**src/rtl/video_timing.sv**
```systemverilog
// video_timing -- raster timing generator for the tile and sprite pipeline.
//
// Produces the half-pixel horizontal counter, the raw and flip-adjusted
// vertical line counters, blanking and sync decodes, frame/vblank strobes
// and the latched CPU vertical-blank NMI request.
//
// Only four things are registered: htiming, vcount, flip_q and the NMI latch.
// Every other output is a combinational decode of those registers, so all
// outputs describe the same raster position with no extra latency.
//
// Ports:
//   clk         in   1  half-pixel clock, rising edge
//   rst_n       in   1  asynchronous active-low reset
//   flip_ena    in   1  screen flip request, taken only at frame start
//   nmi_mask    in   1  NMI enable (1 = enabled); 0 also clears a pending NMI
//   nmi_ack     in   1  one-clk NMI acknowledge
//   htiming     out 10  horizontal counter 0..H_TOTAL-1, bit 9 = hblank
//   vcount      out  9  raw line counter 0..V_TOTAL-1
//   vtiming_f   out  8  vcount[7:0] inverted when flip_q is set
//   flip_q      out  1  frame-synchronised flip
//   hblank      out  1  horizontal blank (htiming[9])
//   vblank      out  1  line outside V_ACT_START..V_ACT_END-1
//   cmpblk      out  1  hblank | vblank
//   hsync_n     out  1  low for HS_START <= htiming < HS_END
//   vsync_n     out  1  low for VS_START <= vcount < VS_END
//   vblk_start  out  1  strobe at vcount == V_ACT_END, htiming == 0
//   frame_start out  1  strobe at vcount == 0, htiming == 0
//   nmi_n       out  1  level NMI request, active low
//
// Parameter legality: H_TOTAL even and within 514..1024, V_TOTAL <= 512.
// The active line is always htiming 0..511, so hblank is simply bit 9.

module video_timing #(
  parameter int H_TOTAL     = 768,
  parameter int V_TOTAL     = 264,
  parameter int V_ACT_START = 16,
  parameter int V_ACT_END   = 240,
  parameter int HS_START    = 576,
  parameter int HS_END      = 640,
  parameter int VS_START    = 244,
  parameter int VS_END      = 248
) (
  input  logic       clk,
  input  logic       rst_n,
  input  logic       flip_ena,
  input  logic       nmi_mask,
  input  logic       nmi_ack,
  output logic [9:0] htiming,
  output logic [8:0] vcount,
  output logic [7:0] vtiming_f,
  output logic       flip_q,
  output logic       hblank,
  output logic       vblank,
  output logic       cmpblk,
  output logic       hsync_n,
  output logic       vsync_n,
  output logic       vblk_start,
  output logic       frame_start,
  output logic       nmi_n
);

  localparam logic [9:0] H_LAST_C   = 10'(H_TOTAL - 1);
  localparam logic [8:0] V_LAST_C   = 9'(V_TOTAL - 1);
  localparam logic [8:0] V_ACT_S_C  = 9'(V_ACT_START);
  localparam logic [8:0] V_ACT_E_C  = 9'(V_ACT_END);
  localparam logic [9:0] HS_S_C     = 10'(HS_START);
  localparam logic [9:0] HS_E_C     = 10'(HS_END);
  localparam logic [8:0] VS_S_C     = 9'(VS_START);
  localparam logic [8:0] VS_E_C     = 9'(VS_END);

  logic [9:0] htiming_r;
  logic [8:0] vcount_r;
  logic       flip_r;
  logic       nmi_pend_r;

  logic       h_wrap_s;
  logic       frame_wrap_s;
  logic       vblk_start_s;
  logic       frame_start_s;
  logic       vblank_s;
  logic       hsync_n_s;
  logic       vsync_n_s;

  // Wrap conditions of the raster; frame_wrap_s marks the edge entering line 0, pixel 0.
  always_comb begin
    h_wrap_s     = 1'b0;
    frame_wrap_s = 1'b0;
    if (htiming_r == H_LAST_C) begin
      h_wrap_s     = 1'b1;
      frame_wrap_s = (vcount_r == V_LAST_C);
    end else begin
      h_wrap_s     = 1'b0;
      frame_wrap_s = 1'b0;
    end
  end

  // Horizontal and vertical raster counters; vcount only moves on the line wrap.
  always_ff @(posedge clk or negedge rst_n) begin
    if (!rst_n) begin
      htiming_r <= 10'd0;
      vcount_r  <= 9'd0;
    end else if (h_wrap_s) begin
      htiming_r <= 10'd0;
      if (vcount_r == V_LAST_C) begin
        vcount_r <= 9'd0;
      end else begin
        vcount_r <= vcount_r + 9'd1;
      end
    end else begin
      htiming_r <= htiming_r + 10'd1;
    end
  end

  // Flip is sampled once per frame so a whole frame is drawn with one orientation.
  always_ff @(posedge clk or negedge rst_n) begin
    if (!rst_n) begin
      flip_r <= 1'b0;
    end else if (frame_wrap_s) begin
      flip_r <= flip_ena;
    end else begin
      flip_r <= flip_r;
    end
  end

  // NMI latch: clear (ack or mask off) wins over a coincident vblank set.
  always_ff @(posedge clk or negedge rst_n) begin
    if (!rst_n) begin
      nmi_pend_r <= 1'b0;
    end else if (nmi_ack || !nmi_mask) begin
      nmi_pend_r <= 1'b0;
    end else if (vblk_start_s) begin
      nmi_pend_r <= 1'b1;
    end else begin
      nmi_pend_r <= nmi_pend_r;
    end
  end

  // Blank, sync and strobe decodes of the current raster position.
  always_comb begin
    vblank_s      = 1'b0;
    hsync_n_s     = 1'b1;
    vsync_n_s     = 1'b1;
    vblk_start_s  = 1'b0;
    frame_start_s = 1'b0;

    vblank_s = (vcount_r < V_ACT_S_C) || (vcount_r >= V_ACT_E_C);

    if ((htiming_r >= HS_S_C) && (htiming_r < HS_E_C)) begin
      hsync_n_s = 1'b0;
    end else begin
      hsync_n_s = 1'b1;
    end

    if ((vcount_r >= VS_S_C) && (vcount_r < VS_E_C)) begin
      vsync_n_s = 1'b0;
    end else begin
      vsync_n_s = 1'b1;
    end

    if (htiming_r == 10'd0) begin
      vblk_start_s  = (vcount_r == V_ACT_E_C);
      frame_start_s = (vcount_r == 9'd0);
    end else begin
      vblk_start_s  = 1'b0;
      frame_start_s = 1'b0;
    end
  end

  assign htiming     = htiming_r;
  assign vcount      = vcount_r;
  assign flip_q      = flip_r;
  assign vtiming_f   = vcount_r[7:0] ^ {8{flip_r}};
  assign hblank      = htiming_r[9];
  assign vblank      = vblank_s;
  assign cmpblk      = htiming_r[9] | vblank_s;
  assign hsync_n     = hsync_n_s;
  assign vsync_n     = vsync_n_s;
  assign vblk_start  = vblk_start_s;
  assign frame_start = frame_start_s;
  assign nmi_n       = ~nmi_pend_r;

endmodule

```
**config.mk**
```make
export PLATFORM = ihp-sg13g2
export DESIGN_NAME = video_timing
export DESIGN_NICKNAME = d
export VERILOG_FILES = /design/src/rtl/video_timing.sv
export SDC_FILE = /design/constraint.sdc
export NUM_CORES = 1
export LEC_CHECK = 0
export ABC_AREA = 1
export BUFFER_PORTS_ARGS = -buffer_cell sg13g2_buf_4
export CAP_MARGIN = 5
export CORE_MARGIN = 20
export CORE_UTILIZATION = 47
export CTS_BUF_LIST = sg13g2_buf_2
export DETAILED_ROUTE_END_ITERATION = 12
export PLACE_DENSITY_LB_ADDON = 0.2
export SYNTH_ARGS = -nofsm -noshare
export SYNTH_HDL_FRONTEND = slang
export SYNTH_SLANG_ARGS = --single-unit
```
**constraint.sdc**
```tcl
create_clock -name clk -period 1.1 [get_ports clk]
set_input_delay 0.11 -clock clk [delete_from_list [all_inputs] [get_ports clk]]
set_output_delay 0.11 -clock clk [all_outputs]
set_load 0.05 [all_outputs]
```
Word-level counts from Yosys, hierarchy flattened
Index checks and enable logic that the tools add are counted.

storage, ports and cells
  word-level logic and storage cells = 36
  register bits after elaboration = 21
  input bits = 5
  output and inout port bits = 36

cells by class
  magnitude comparators = 6
  equal/unequal tests = 3
  add/subtract/negate cells = 2
  reductions and logical operators = 8
  bitwise logic cells = 3
  muxes and demuxes = 10

operator list
  kind                     number
  $ge A9 B8 Y1 const B     2
  $add A10 B1 Y10 const B  1
  $eq A10 B10 Y1 const B   1
  $ge A10 B10 Y1 const B   1
  $logic_not A10 Y1        1
  $lt A10 B10 Y1 const B   1
  $mux W10                 1
  $add A9 B1 Y9 const B    1
  $eq A9 B8 Y1 const B     1
  $eq A9 B9 Y1 const B     1
  $logic_not A9 Y1         1
  $lt A9 B5 Y1 const B     1
  $lt A9 B8 Y1 const B     1
  $mux W9                  1
  $mux W1                  8
  $xor A8 B8 Y8            1
  $logic_and A1 B1 Y1      2
  $logic_or A1 B1 Y1       2
  $reduce_bool A2 Y1       1
  $logic_not A1 Y1         1
  $not A1 Y1               1
  $or A1 B1 Y1             1

Logic depth before layout (Yosys ltp)
Gate-level depths: netlist (run 1).

  depth after elaboration = 4
  gate-level depth with buffers = 9

Worst setup path after synthesis (run 1)
OpenSTA, ideal clock, no wires.

  path kind = register -> output
  start point = reg vcount_r[4], in the netlist vcount[4]
  end point = out cmpblk
  setup slack = -0.302 ns
  data arrival time = 1.292 ns
  stages on the path, launching flop included = 5
  required time = 0.990 ns
  cells stage by stage = dfrbpq_1 > inv_1 > nand3_1 > nand3b_1 > nand2b_1

on the way
  longest elaborated chain between the ends = 3

RTL lines
  item                                          RTL line  source
  start: declaration                            72        logic [8:0] vcount_r;
  start signal: assignment                      107       vcount_r <= vcount_r + 9'd1;
  $lt A9 B5 Y1 or $ge A9 B8 Y1 (tied branches)  146       vblank_s = (vcount_r < V_ACT_S_C) || (vcount_r >= V_ACT_E_C);
  $logic_or A1 B1 Y1 (*)                        146
  via vblank                                    53        output logic vblank,
  $or A1 B1 Y1 (*)                              175       assign cmpblk = htiming_r[9] | vblank_s;
  end: declaration                              54        output logic cmpblk,

Mark *: on every way through the listed nets, which the timed path passes. The rest lies on a longest branch.

Worst setup path after layout (run 1)
  start point = reg vcount_r[8], in the netlist vcount[8]
  end point = out frame_start

on the way
  longest elaborated chain between the ends = 2

RTL lines
  item              RTL line  source
  $logic_not A9 Y1  162       frame_start_s = (vcount_r == 9'd0);
  $mux W1           160       if (htiming_r == 10'd0) begin
  end: declaration  58        output logic frame_start,

No other way between the ends.

==> metrics.md, run 1 <==
| Metric | Value |
|---|---|
| Share of the synthesized area in the top cell type | 0.503 |
| Cell count after synthesis | 131 |
| Highest Clock Rate | 857 MHz |
| Setup skew after layout | 0.0118 ns |
| Worst Setup Path Type | register to output pin |
| Count of placed standard cells in the final layout, fillers left out | 225 |
| Pin count of the biggest net entering global routing | 9 |
| Worst Setup Start Kind | register |
| Commonest cells after routing, fill and taps aside | 45 x buf_1, 36 x buf_4, 17 x dfrbpq_2 |
| Clock latency of the later-clocked register in the worst-skew pair | 0.21 ns |
| Critical path's slowest cell | dfrbpq_2 |
| Wire length of the first global-routing pass | 7.78 mm |
| Final design area excluding fillers | 3200 um^2 |
| Die X | 106 um |
| Synth-to-layout area growth | 56.4% |
| Synthesized net count | 136 |
| Synth Register Bits | 21 |
| Per-cell via count in the routed design | 5.41 |
| Hold Vio Cnt, Final | 0 |
| GR Util All Layers | 0.0666 |
| Total inserted antenna cells | 0 |
| Placeable core region | 3980 um^2 |
| Worst Path Arrival | 1.06 ns |
| Data required time at the worst endpoint | 0.99 ns |
| Total number of tap cells | 0 |
| Maximum root-to-sink buffer count | 2 |
| Capture endpoint of the worst hold path | nmi_pend_r$_DFFE_PN0P_ |
| Y dimension of the die | 106 um |
| Prevailing post-synth register cell | dfrbpq_1 |
| Final WL | 5.52 mm |
| Vias in the first global route | 1137 |
| Fin crit share | 1.06 |
| Violations in the final reports | negative setup slack |
| Root Buffer Master | buf_2 |
| Worst reg2reg path endpoint | vcount[7]$_DFFE_PN0P_ |
| Crit path cell chain | nor2_2 -> nand4_1 -> nor3_2 -> and2_1 -> buf_8 |
| Detailed Route Iter0 Violations | 83 |
| Clock-pin transition on the worst setup and hold timing paths | 0.07 ns |
| Most frequent standard cell in the layout excluding fill and tap cells | buf_1 |
| Largest stage delay on the critical path | 0.22 ns |
| Leading cell types by total area after synthesis | dfrbpq_1 50%, xnor2_1 7.1%, xor2_1 6.4% |
| Post-synthesis average cell area | 15.6 um^2 |
| Vias post-DR | 1218 |
| Post-synthesis instance area | 2050 um^2 |
| Yosys warning total | 1 |
| Post-detailed-route DRC marker count | 0 |
| CTS H-tree lvls | 2 |
| Time the final worst path needs with I/O delays and setup | 1.17 ns |
| Finished Core Util | 0.805 |
| Final setup slack of the worst path | -0.0668 ns |
| Number of cells on the worst reg-to-reg path | 8 |
| Total number of clock tree sinks | 21 |
| Most area-hungry cell type in the Yosys netlist | dfrbpq_1 |
| Power per unit of standard cell area | 408 nW/um^2 |
| Synth cell types | 22 |
| Max-fanout violation count | 0 |
| Final setup violation count | 5 |
| Multi-input logic area | 967 um^2 |
| Class of the tightest hold or removal check | primary input to register |
| Fill count | 160 |
| Count of pins on the block boundary | 41 |
| HPWL after detailed placement | 3.76 mm |
| Nets@finish | 229 |
| Critical-path maximum fanout | 3 |
| Placed Instance Area | 2770 um^2 |
| Leftover overflow at the end of global routing | 0 |
| Routed wire per std cell | 24.5 um |
| Clock tree from TritonCTS | built |
| RD Place Congestion | 0.512 |
| Place WS | -0.0478 ns |
| Worst reg2reg startpoint | htiming[1]$_DFF_PN0_ |
| Antenna violations before repair | 0 |
| Number of CTS-inserted buffers | 5 |
| Die area | 11200 um^2 |
| Cell depth of the worst min-delay path | 3 |
| Worst slew margin relative to its limit | 0.909 |
| Reg-to-reg setup timing slack | -0.01 ns |
| Port Buffer Count | 40 |
| Seq/Total Area, Yosys | 0.503 |
| Number of max-capacitance violations reported | 0 |
| Area taken by flip-flops and latches | 1060 um^2 |
| Status | finished with violations |
| Placed Cells incl. Taps | 183 |
| DRT antenna net count | 0 |
| Transition time at the pin with the least slew margin | 0.227 ns |
| Share of post-route cells with drive strength above 1 | 0.422 |
| FP Rows | 16 |
| Pre-antenna DRT Iters | 4 |
| Type of destination of the critical path | output pin |
| Max-slew violation total from the final report | 0 |
| VDD IR-drop max | 12900 uV |
| Worst Hold Launch | nmi_mask |
| Leakage power | 0.0766 uW |
| Setup repair after global routing missed its margin | true |
| Effective utilization at floorplan | 0.515 |
flip-flops by register name, indices dropped and copies added (netlist names):
signal      cells
htiming        10
flip_q          1
nmi_pend_r      1
vcount          9
per-layer routing:
metal   up-vias  GRT usage  wire [um]
Metal2      549      0.179       2880
Metal4        0          0        349
Metal5        -          0          0
Metal1      615          -          -
Metal3       54     0.0978       2290
logic make-up (layout without fill, tap and decap cells):
logic type | count (synthesis) | after routing | share of synthesized area
mux | 1 | 1 | 0.00975
compound gates | 11 | 11 | 0.0488
flops | 21 | 21 | 0.503
buf+inv | 22 | 116 | 0.0621
simple gates | 57 | 57 | 0.242
xor+xnor | 19 | 19 | 0.135
synthesized netlist by cell type, types with 2 or more instances:
cell,n
a21oi_1,2
and2_1,2
buf_1,2
dfrbpq_1,21
inv_1,19
nand2_1,17
nand2_2,2
nand2b_1,4
nand3_1,9
nand4_1,3
nor2_1,12
nor3_1,2
nor3_2,2
o21ai_1,9
xnor2_1,10
xor2_1,9
metrics by stage:
step / hold slack, ns / TNS, ns / power [uW]
floorplan: 0.196 / -1.24 / 1030
global placement: 0.254 / -0.0430 / 1050
detailed placement: 0.257 / -0.108 / 1050
CTS: 0.0529 / -0.0353 / 1310
global route: 0.0413 / -0.947 / 1340
finish: 0.0605 / -0.147 / 1310
timing repair:
action | in CTS | in global routing
gates resized for setup | 16 | 12
hold buffers | 0 | 0
endpoints found under the setup margin | 14 | 23
hold endpoints to repair | 0 | 0
gates cloned | 0 | 0
pin swaps | 6 | 11
setup buffers | 12 | 23
final cells by class:
cell class	count	area share
clock inverter	3	0.00510
inverter	19	0.0368
sequential	21	0.331
clock buffer	5	0.0142
timing repair buffer	89	0.311
multi-input combinational	88	0.302
report_power, final:
part / switching (uW) / internal, uW / total [uW]
Combinational: 11.1 / 8.45 / 19.6
Clock: 181 / 99.3 / 280
Sequential: 0 / 1010 / 1010
Total: 192 / 1120 / 1310
critical path: cells and delay by family (launching register included):
kind,cells,cell delay (ns)
buf+inv,1,0.10
simple gates,4,0.53
flops,1,0.22
how the worst max path moves through the flow:
stage / slack (ns) / from / endpoint / cells after the start
detailed placement: -0.05 / vcount[0]$_DFFE_PN0P_ / flip_q$_DFFE_PN0P_ / 7
floorplan: -0.15 / vcount[7]$_DFFE_PN0P_ / cmpblk / 4
global route: -0.11 / vcount[8]$_DFFE_PN0P_ / frame_start / 5
global placement: -0.04 / vcount[0]$_DFFE_PN0P_ / flip_q$_DFFE_PN0P_ / 7
finish: -0.07 / vcount[8]$_DFFE_PN0P_ / frame_start / 5
CTS: -0.02 / htiming[0]$_DFF_PN0_ / frame_start / 5
Note: power is estimated with default switching activity, not from simulation.
==> inputs of run 2 (changes only) <==
--- a/config.mk
+++ b/config.mk
@@ -12,3 +12,3 @@
 export CORE_UTILIZATION = 47
-export CTS_BUF_LIST = sg13g2_buf_2
+export CTS_BUF_LIST = sg13g2_buf_4 sg13g2_buf_8
 export DETAILED_ROUTE_END_ITERATION = 12
--- a/constraint.sdc
+++ b/constraint.sdc
@@ -3,2 +3,2 @@
 set_output_delay 0.11 -clock clk [all_outputs]
-set_load 0.05 [all_outputs]
+set_load 0.01 [all_outputs]
==> run 2 against run 1 <==
The run now ends clean. Setup slack better by 0.076 ns. Critical path type unchanged. Die area stayed put. Clock-buffer cell count did not move. Core utilization down 2.9 points. Critical endpoint is now vblk_start. Clock power up 27%. Clock skew is 0.0060 ns lower. Maximum frequency increased by 7.0%. Combinational power about the same. Sequential share of layout area grew 1.1 points. Largest cell class unchanged.
==> metrics.md, run 2 (synthesis results as in run 1) <==
| Metric | Value |
|---|---|
| Status | finished, final reports clean |
| RD Place Congestion | 0.508 (-0.92%) |
| GR Util All Layers | 0.0599 (-0.00673) |
| Synth-to-layout area growth | 50.7% |
| Number of max-capacitance violations reported | 0 (unchanged) |
| Quantity of hold-fixing buffers added after cts | 0 (unchanged) |
| Class of the tightest hold or removal check | primary input to register |
| Placed Instance Area | 2750 um^2 (-0.72%) |
| Worst slew margin relative to its limit | 0.910 (+0.00110) |
| Type of destination of the critical path | output pin |
| Leakage power | 0.0835 uW (+9.0%) |
| CTS H-tree lvls | 2 (unchanged) |
| Die area | 11200 um^2 (unchanged) |
| Total number of clock tree sinks | 21 (unchanged) |
| Antenna violations before repair | 0 (unchanged) |
| Number of CTS-inserted buffers | 5 (unchanged) |
| Y dimension of the die | 106 um (unchanged) |
| Die X | 106 um (unchanged) |
| Largest stage delay on the critical path | 0.23 ns (about the same) |
| Root Buffer Master | buf_4 |
| Fin crit share | 0.992 (-0.0691) |
| Tightest hold margin | 0.0757 ns (+0.0153 ns) |
| Per-cell via count in the routed design | 5.11 (-5.6%) |
| Hold Vio Cnt, Final | 0 (unchanged) |
| VDD IR-drop max | 2820 uV (-78%) |
| Pre-antenna DRT Iters | 4 (unchanged) |
| Count of pins on the block boundary | 41 (unchanged) |
| FP Rows | 16 (unchanged) |
| Total number of tap cells | 0 (unchanged) |
| Worst Path Arrival | 0.98 ns (-0.08 ns) |
| Worst Setup Start Kind | register |
| Setup repair after global routing missed its margin | true |
| Setup skew after layout | 0.00573 ns (-0.00604 ns) |
| Finished Core Util | 0.776 (-0.0292) |
| Routed wire per std cell | 22.4 um (-8.8%) |
| Total inserted antenna cells | 0 (unchanged) |
| Max-slew violation total from the final report | 0 (unchanged) |
| Wire length on Metal3 | 2.12 mm (-7.4%) |
| Port Buffer Count | 40 (unchanged) |
| Wire length of the first global-routing pass | 7.17 mm (-7.9%) |
| Metal4 layer wire length in the routed design | 109 um (-69%) |
| Critical-path maximum fanout | 6 (+3) |
| Share of post-route cells with drive strength above 1 | 0.442 (+0.0201) |
| Power per unit of standard cell area | 451 nW/um^2 (+10%) |
| Effective utilization at floorplan | 0.515 (unchanged) |
| Metal2 wire length | 2.42 mm (-16%) |
| Clock latency of the later-clocked register in the worst-skew pair | 0.19 ns (-0.02 ns) |
| Highest Clock Rate | 917 MHz (+7.0%) |
| Clock tree from TritonCTS | built |
| Pin count of the biggest net entering global routing | 9 (unchanged) |
| DRT antenna net count | 0 (unchanged) |
| Final setup violation count | 0 (-5) |
| Final WL | 4.65 mm (-16%) |
| Detailed Route Iter0 Violations | 47 (-43%) |
| Nets@finish | 212 (-7.4%) |
| Count of placed standard cells in the final layout, fillers left out | 208 (-7.6%) |
| Leftover overflow at the end of global routing | 0 (unchanged) |
| Max-fanout violation count | 0 (unchanged) |
| Crit path cell chain | nor2_2 -> nand4_1 -> nor3_2 -> nand2_2 -> inv_1 -> buf_4 |
| Commonest cells after routing, fill and taps aside | 45 x buf_4, 24 x buf_1, 16 x inv_1 |
| Vias post-DR | 1063 (-13%) |
| Critical path's slowest cell | dfrbpq_2 |
| Transition time at the pin with the least slew margin | 0.224 ns (-0.00275 ns) |
| Time the final worst path needs with I/O delays and setup | 1.09 ns (-0.0760 ns) |
| HPWL after detailed placement | 3.62 mm (-3.8%) |
| Maximum root-to-sink buffer count | 2 (unchanged) |
| Flip-flop count of the largest register, all copies and words added | 10 (unchanged) |
| Most frequent standard cell in the layout excluding fill and tap cells | buf_4 |
| Vias in the first global route | 1165 (+2.5%) |
| Final design area excluding fillers | 3080 um^2 (-3.6%) |
| Clock-pin transition on the worst setup and hold timing paths | 0.05 ns (-0.02 ns) |
| Post-detailed-route DRC marker count | 0 (unchanged) |
| Worst Setup Path Type | register to output pin |
| Data required time at the worst endpoint | 0.99 ns (about the same) |
| Placeable core region | 3980 um^2 (unchanged) |
| Fill count | 158 (-1.3%) |
| Placed Cells incl. Taps | 185 (+1.1%) |
[run 2: changes by cell type in the layout (fill, tap and decap cells not counted), sizes merged]
cell  delta
buf     -17
[run 2: final timing paths]
check / start / end / slack (ns) / cells past startpoint
max: vcount[3]$_DFFE_PN0P_ / vblk_start / 0.009 / 6
min: nmi_mask / nmi_pend_r$_DFFE_PN0P_ / 0.08 / 3
max reg2reg: htiming[2]$_DFF_PN0_ / vcount[2]$_DFFE_PN0P_ / 0.009 / 8
min reg2reg: htiming[3]$_DFF_PN0_ / htiming[3]$_DFF_PN0_ / 0.30 / 2
max in group asynchronous: rst_n / htiming[1]$_DFF_PN0_ / 0.68 / 2
min in group asynchronous: rst_n / flip_q$_DFFE_PN0P_ / 0.13 / 1
[run 2: worst max-delay path: cells and delay by family, from the launching register on]
kind	cells	cell delay, ns
simple gates	4	0.43
flops	1	0.23
buf+inv	2	0.13
[run 2: cell type report]
cell class,instances,area (um^2),area share
multi-input cells,88,953,0.309
clock buffers,5,72.6,0.0235
inverters,19,118,0.0382
repair buffers,72,871,0.282
flip-flops and latches,21,1050,0.342
clock inverters,3,16.3,0.00529
[run 2: metal layers]
metal | up-vias | track usage | part of all wire
Metal1 | 588 | - | -
Metal2 | 463 | 0.146 | 0.52
Metal3 | 12 | 0.0974 | 0.46
Metal4 | 0 | 0.00265 | 0.023
Metal5 | - | 0 | 0
[run 2: what timing repair did]
item | CTS | global route
setup buffers | 6 | 10
setup endpoints to repair | 15 | 18
endpoints found under the hold margin | 0 | 0
pin swaps | 8 | 12
gates resized for setup | 14 | 22
gates cloned | 0 | 0
[run 2: per-stage QoR]
step                      setup slack, ns  total power, uW  setup TNS, ns
after CTS                         -0.0203             1390        -0.0625
after global placement            0.00994             1040              0
after detailed placement          -0.0294             1040         -0.123
final                             0.00925             1390              0
after floorplan                   -0.0256             1030        -0.0828
after global routing               -0.105             1420         -0.983
[run 2: where the power goes]
group	total, uW	switching (uW)	internal (uW)
combinational	19.7	11.2	8.46
sequential	1010	0	1010
clock	356	180	176
==> inputs of run 3 (changes only) <==
- PLACE_DENSITY: unset -> 0.78
- PLACE_DENSITY_LB_ADDON: 0.2 -> unset
==> run 3 against run 2 <==
Flip-flop and latch count did not move. First-iteration DRC count increased by 40%. Clock skew rose by 0.00075 ns. The flow now finishes with violations (negative setup slack). Sequential power barely moved.
==> metrics.md, run 3 (synthesis results as in run 1) <==
| Metric | Value |
|---|---|
| Status | finished with violations |
| Violations in the final reports | negative setup slack |
| Y dimension of the die | 106 um (unchanged) |
| Pre-antenna DRT Iters | 4 (unchanged) |
| VDD IR-drop max | 7090 uV (+150%) |
| Highest Clock Rate | 872 MHz (-4.9%) |
| Worst Setup Path Type | register to output pin |
| Number of max-capacitance violations reported | 0 (unchanged) |
| Final setup slack of the worst path | -0.0469 ns (-0.0562 ns) |
| Effective utilization at floorplan | 0.515 (unchanged) |
| Transition time at the pin with the least slew margin | 0.234 ns (+0.00991 ns) |
| Hold Vio Cnt, Final | 0 (unchanged) |
| Class of the tightest hold or removal check | primary input to register |
| Antenna violations before repair | 0 (unchanged) |
| Leftover overflow at the end of global routing | 0 (unchanged) |
| Quantity of hold-fixing buffers added after cts | 0 (unchanged) |
| Power per unit of standard cell area | 433 nW/um^2 (-3.8%) |
| Nets@finish | 221 (+4.2%) |
| Launch point of the critical path | htiming[4]$_DFF_PN0_ |
| Post-detailed-route DRC marker count | 0 (unchanged) |
| Wire length of the first global-routing pass | 7.80 mm (+8.8%) |
| Fin Setup TNS | -0.211 ns (-0.211 ns) |
| Number of CTS-inserted buffers | 5 (unchanged) |
| Die area | 11200 um^2 (unchanged) |
| GR Util All Layers | 0.0656 (+0.00578) |
| Max-slew violation total from the final report | 0 (unchanged) |
| Clock-pin transition on the worst setup and hold timing paths | 0.05 ns (about the same) |
| FP Rows | 16 (unchanged) |
| Port Buffer Count | 40 (unchanged) |
| Detailed Route Iter0 Violations | 66 (+40%) |
| Count of pins on the block boundary | 41 (unchanged) |
| Critical-path maximum fanout | 4 (-2) |
| Tightest hold margin | 0.0789 ns (+0.00314 ns) |
| Maximum root-to-sink buffer count | 2 (unchanged) |
| Share of post-route cells with drive strength above 1 | 0.456 (+0.0139) |
| Worst Path Arrival | 1.04 ns (+0.06 ns) |
| Type of destination of the critical path | output pin |
| Flip-flop count of the largest register, all copies and words added | 10 (unchanged) |
| Synth-to-layout area growth | 55.9% |
| Time the final worst path needs with I/O delays and setup | 1.15 ns (+0.0562 ns) |
| Total inserted antenna cells | 0 (unchanged) |
| Worst Hold Launch | nmi_mask |
| Worst slew margin relative to its limit | 0.907 (-0.00395) |
| Commonest cells after routing, fill and taps aside | 42 x buf_4, 29 x buf_1, 16 x inv_1 |
| Placed Cells incl. Taps | 184 (-0.54%) |
| Setup skew after layout | 0.00648 ns (+0.000746 ns) |
| Root Buffer Master | buf_4 |
| PnR Total Power | 1380 uW (-0.50%) |
| Total number of clock tree sinks | 21 (unchanged) |
| Vias post-DR | 1223 (+15%) |
| Routed wire per std cell | 24.6 um (+9.9%) |
| Total number of tap cells | 0 (unchanged) |
| Leakage power | 0.0771 uW (-7.8%) |
| Pin count of the biggest net entering global routing | 9 (unchanged) |
| Clock latency of the later-clocked register in the worst-skew pair | 0.19 ns (about the same) |
| Place WS | -0.0249 ns (+0.00453 ns) |
| HPWL after detailed placement | 3.73 mm (+3.2%) |
| Most frequent standard cell in the layout excluding fill and tap cells | buf_4 |
| Fin crit share | 1.04 (+0.0510) |
| Vias in the first global route | 1162 (-0.26%) |
| CTS H-tree lvls | 2 (unchanged) |
| Per-cell via count in the routed design | 5.64 (+10%) |
| Count of placed standard cells in the final layout, fillers left out | 217 (+4.3%) |
| Worst reg2reg startpoint | htiming[0]$_DFF_PN0_ |
| Placeable core region | 3980 um^2 (unchanged) |
| Die X | 106 um (unchanged) |
| Max-fanout violation count | 0 (unchanged) |
| Worst Setup Start Kind | register |
| Final WL | 5.34 mm (+15%) |
| Final setup violation count | 7 (+7) |
| DRT antenna net count | 0 (unchanged) |
| RD Place Congestion | 0.492 (-3.0%) |
| Data required time at the worst endpoint | 0.99 ns (about the same) |
| Setup repair after global routing missed its margin | true |
| Clock tree from TritonCTS | built |
==> run 3: report_power, final <==
part	internal, uW	total, uW	switching, uW
Combinational	8.46	20.2	11.7
Clock	176	348	173
Sequential	1010	1010	0
Total	1200	1380	184
==> run 3: path summary, 6_finish.rpt <==
| path | endpoint | depth (start not counted) | slack (ns) |
|---|---|---|---|
| worst max-delay path | frame_start | 5 | -0.05 |
| worst min-delay path | nmi_pend_r$_DFFE_PN0P_ | 3 | 0.08 |
| worst max register to register | vcount[7]$_DFFE_PN0P_ | 9 | -0.04 |
| worst min register to register | htiming[0]$_DFF_PN0_ | 1 | 0.28 |
| max in group asynchronous | htiming[6]$_DFF_PN0_ | 2 | 0.67 |
| min in group asynchronous | vcount[2]$_DFFE_PN0P_ | 1 | 0.13 |
==> run 3: area by class of cell <==
| class | instances | area [um^2] |
|---|---|---|
| flip-flops and latches | 21 | 1050 |
| repair buffers | 81 | 971 |
| multi-input cells | 88 | 962 |
| fillers | 160 | 786 |
| inverters | 19 | 118 |
| clock buffers | 5 | 72.6 |
| clock inverters | 3 | 16.3 |
==> run 3: worst max-delay path, stage by stage, from the launching register on <==
cell      delay (ns)
dfrbpq_1        0.21
inv_1           0.08
nand4_1         0.18
nor3_2          0.16
and2_1          0.14
buf_8           0.08
==> run 3: repair_timing <==
action | 4_1_cts | 5_1_grt
setup endpoints to repair | 14 | 18
endpoints found under the hold margin | 0 | 0
gates cloned | 0 | 0
setup buffers | 8 | 17
resized for setup | 21 | 24
pin swaps | 7 | 15
==> run 3: layer usage <==
metal | global-route usage | wire [um]
Metal5 | 0 | 0
Metal2 | 0.182 | 3000
Metal3 | 0.0928 | 2100
Metal4 | 0 | 238
==> run 3: stage by stage <==
stage	utilization	instance area [um^2]
final	0.802	3190
after global routing	0.802	3190
after CTS	0.753	3000
after detailed placement	0.691	2750
after global placement	0.691	2750
after floorplan	-	2070
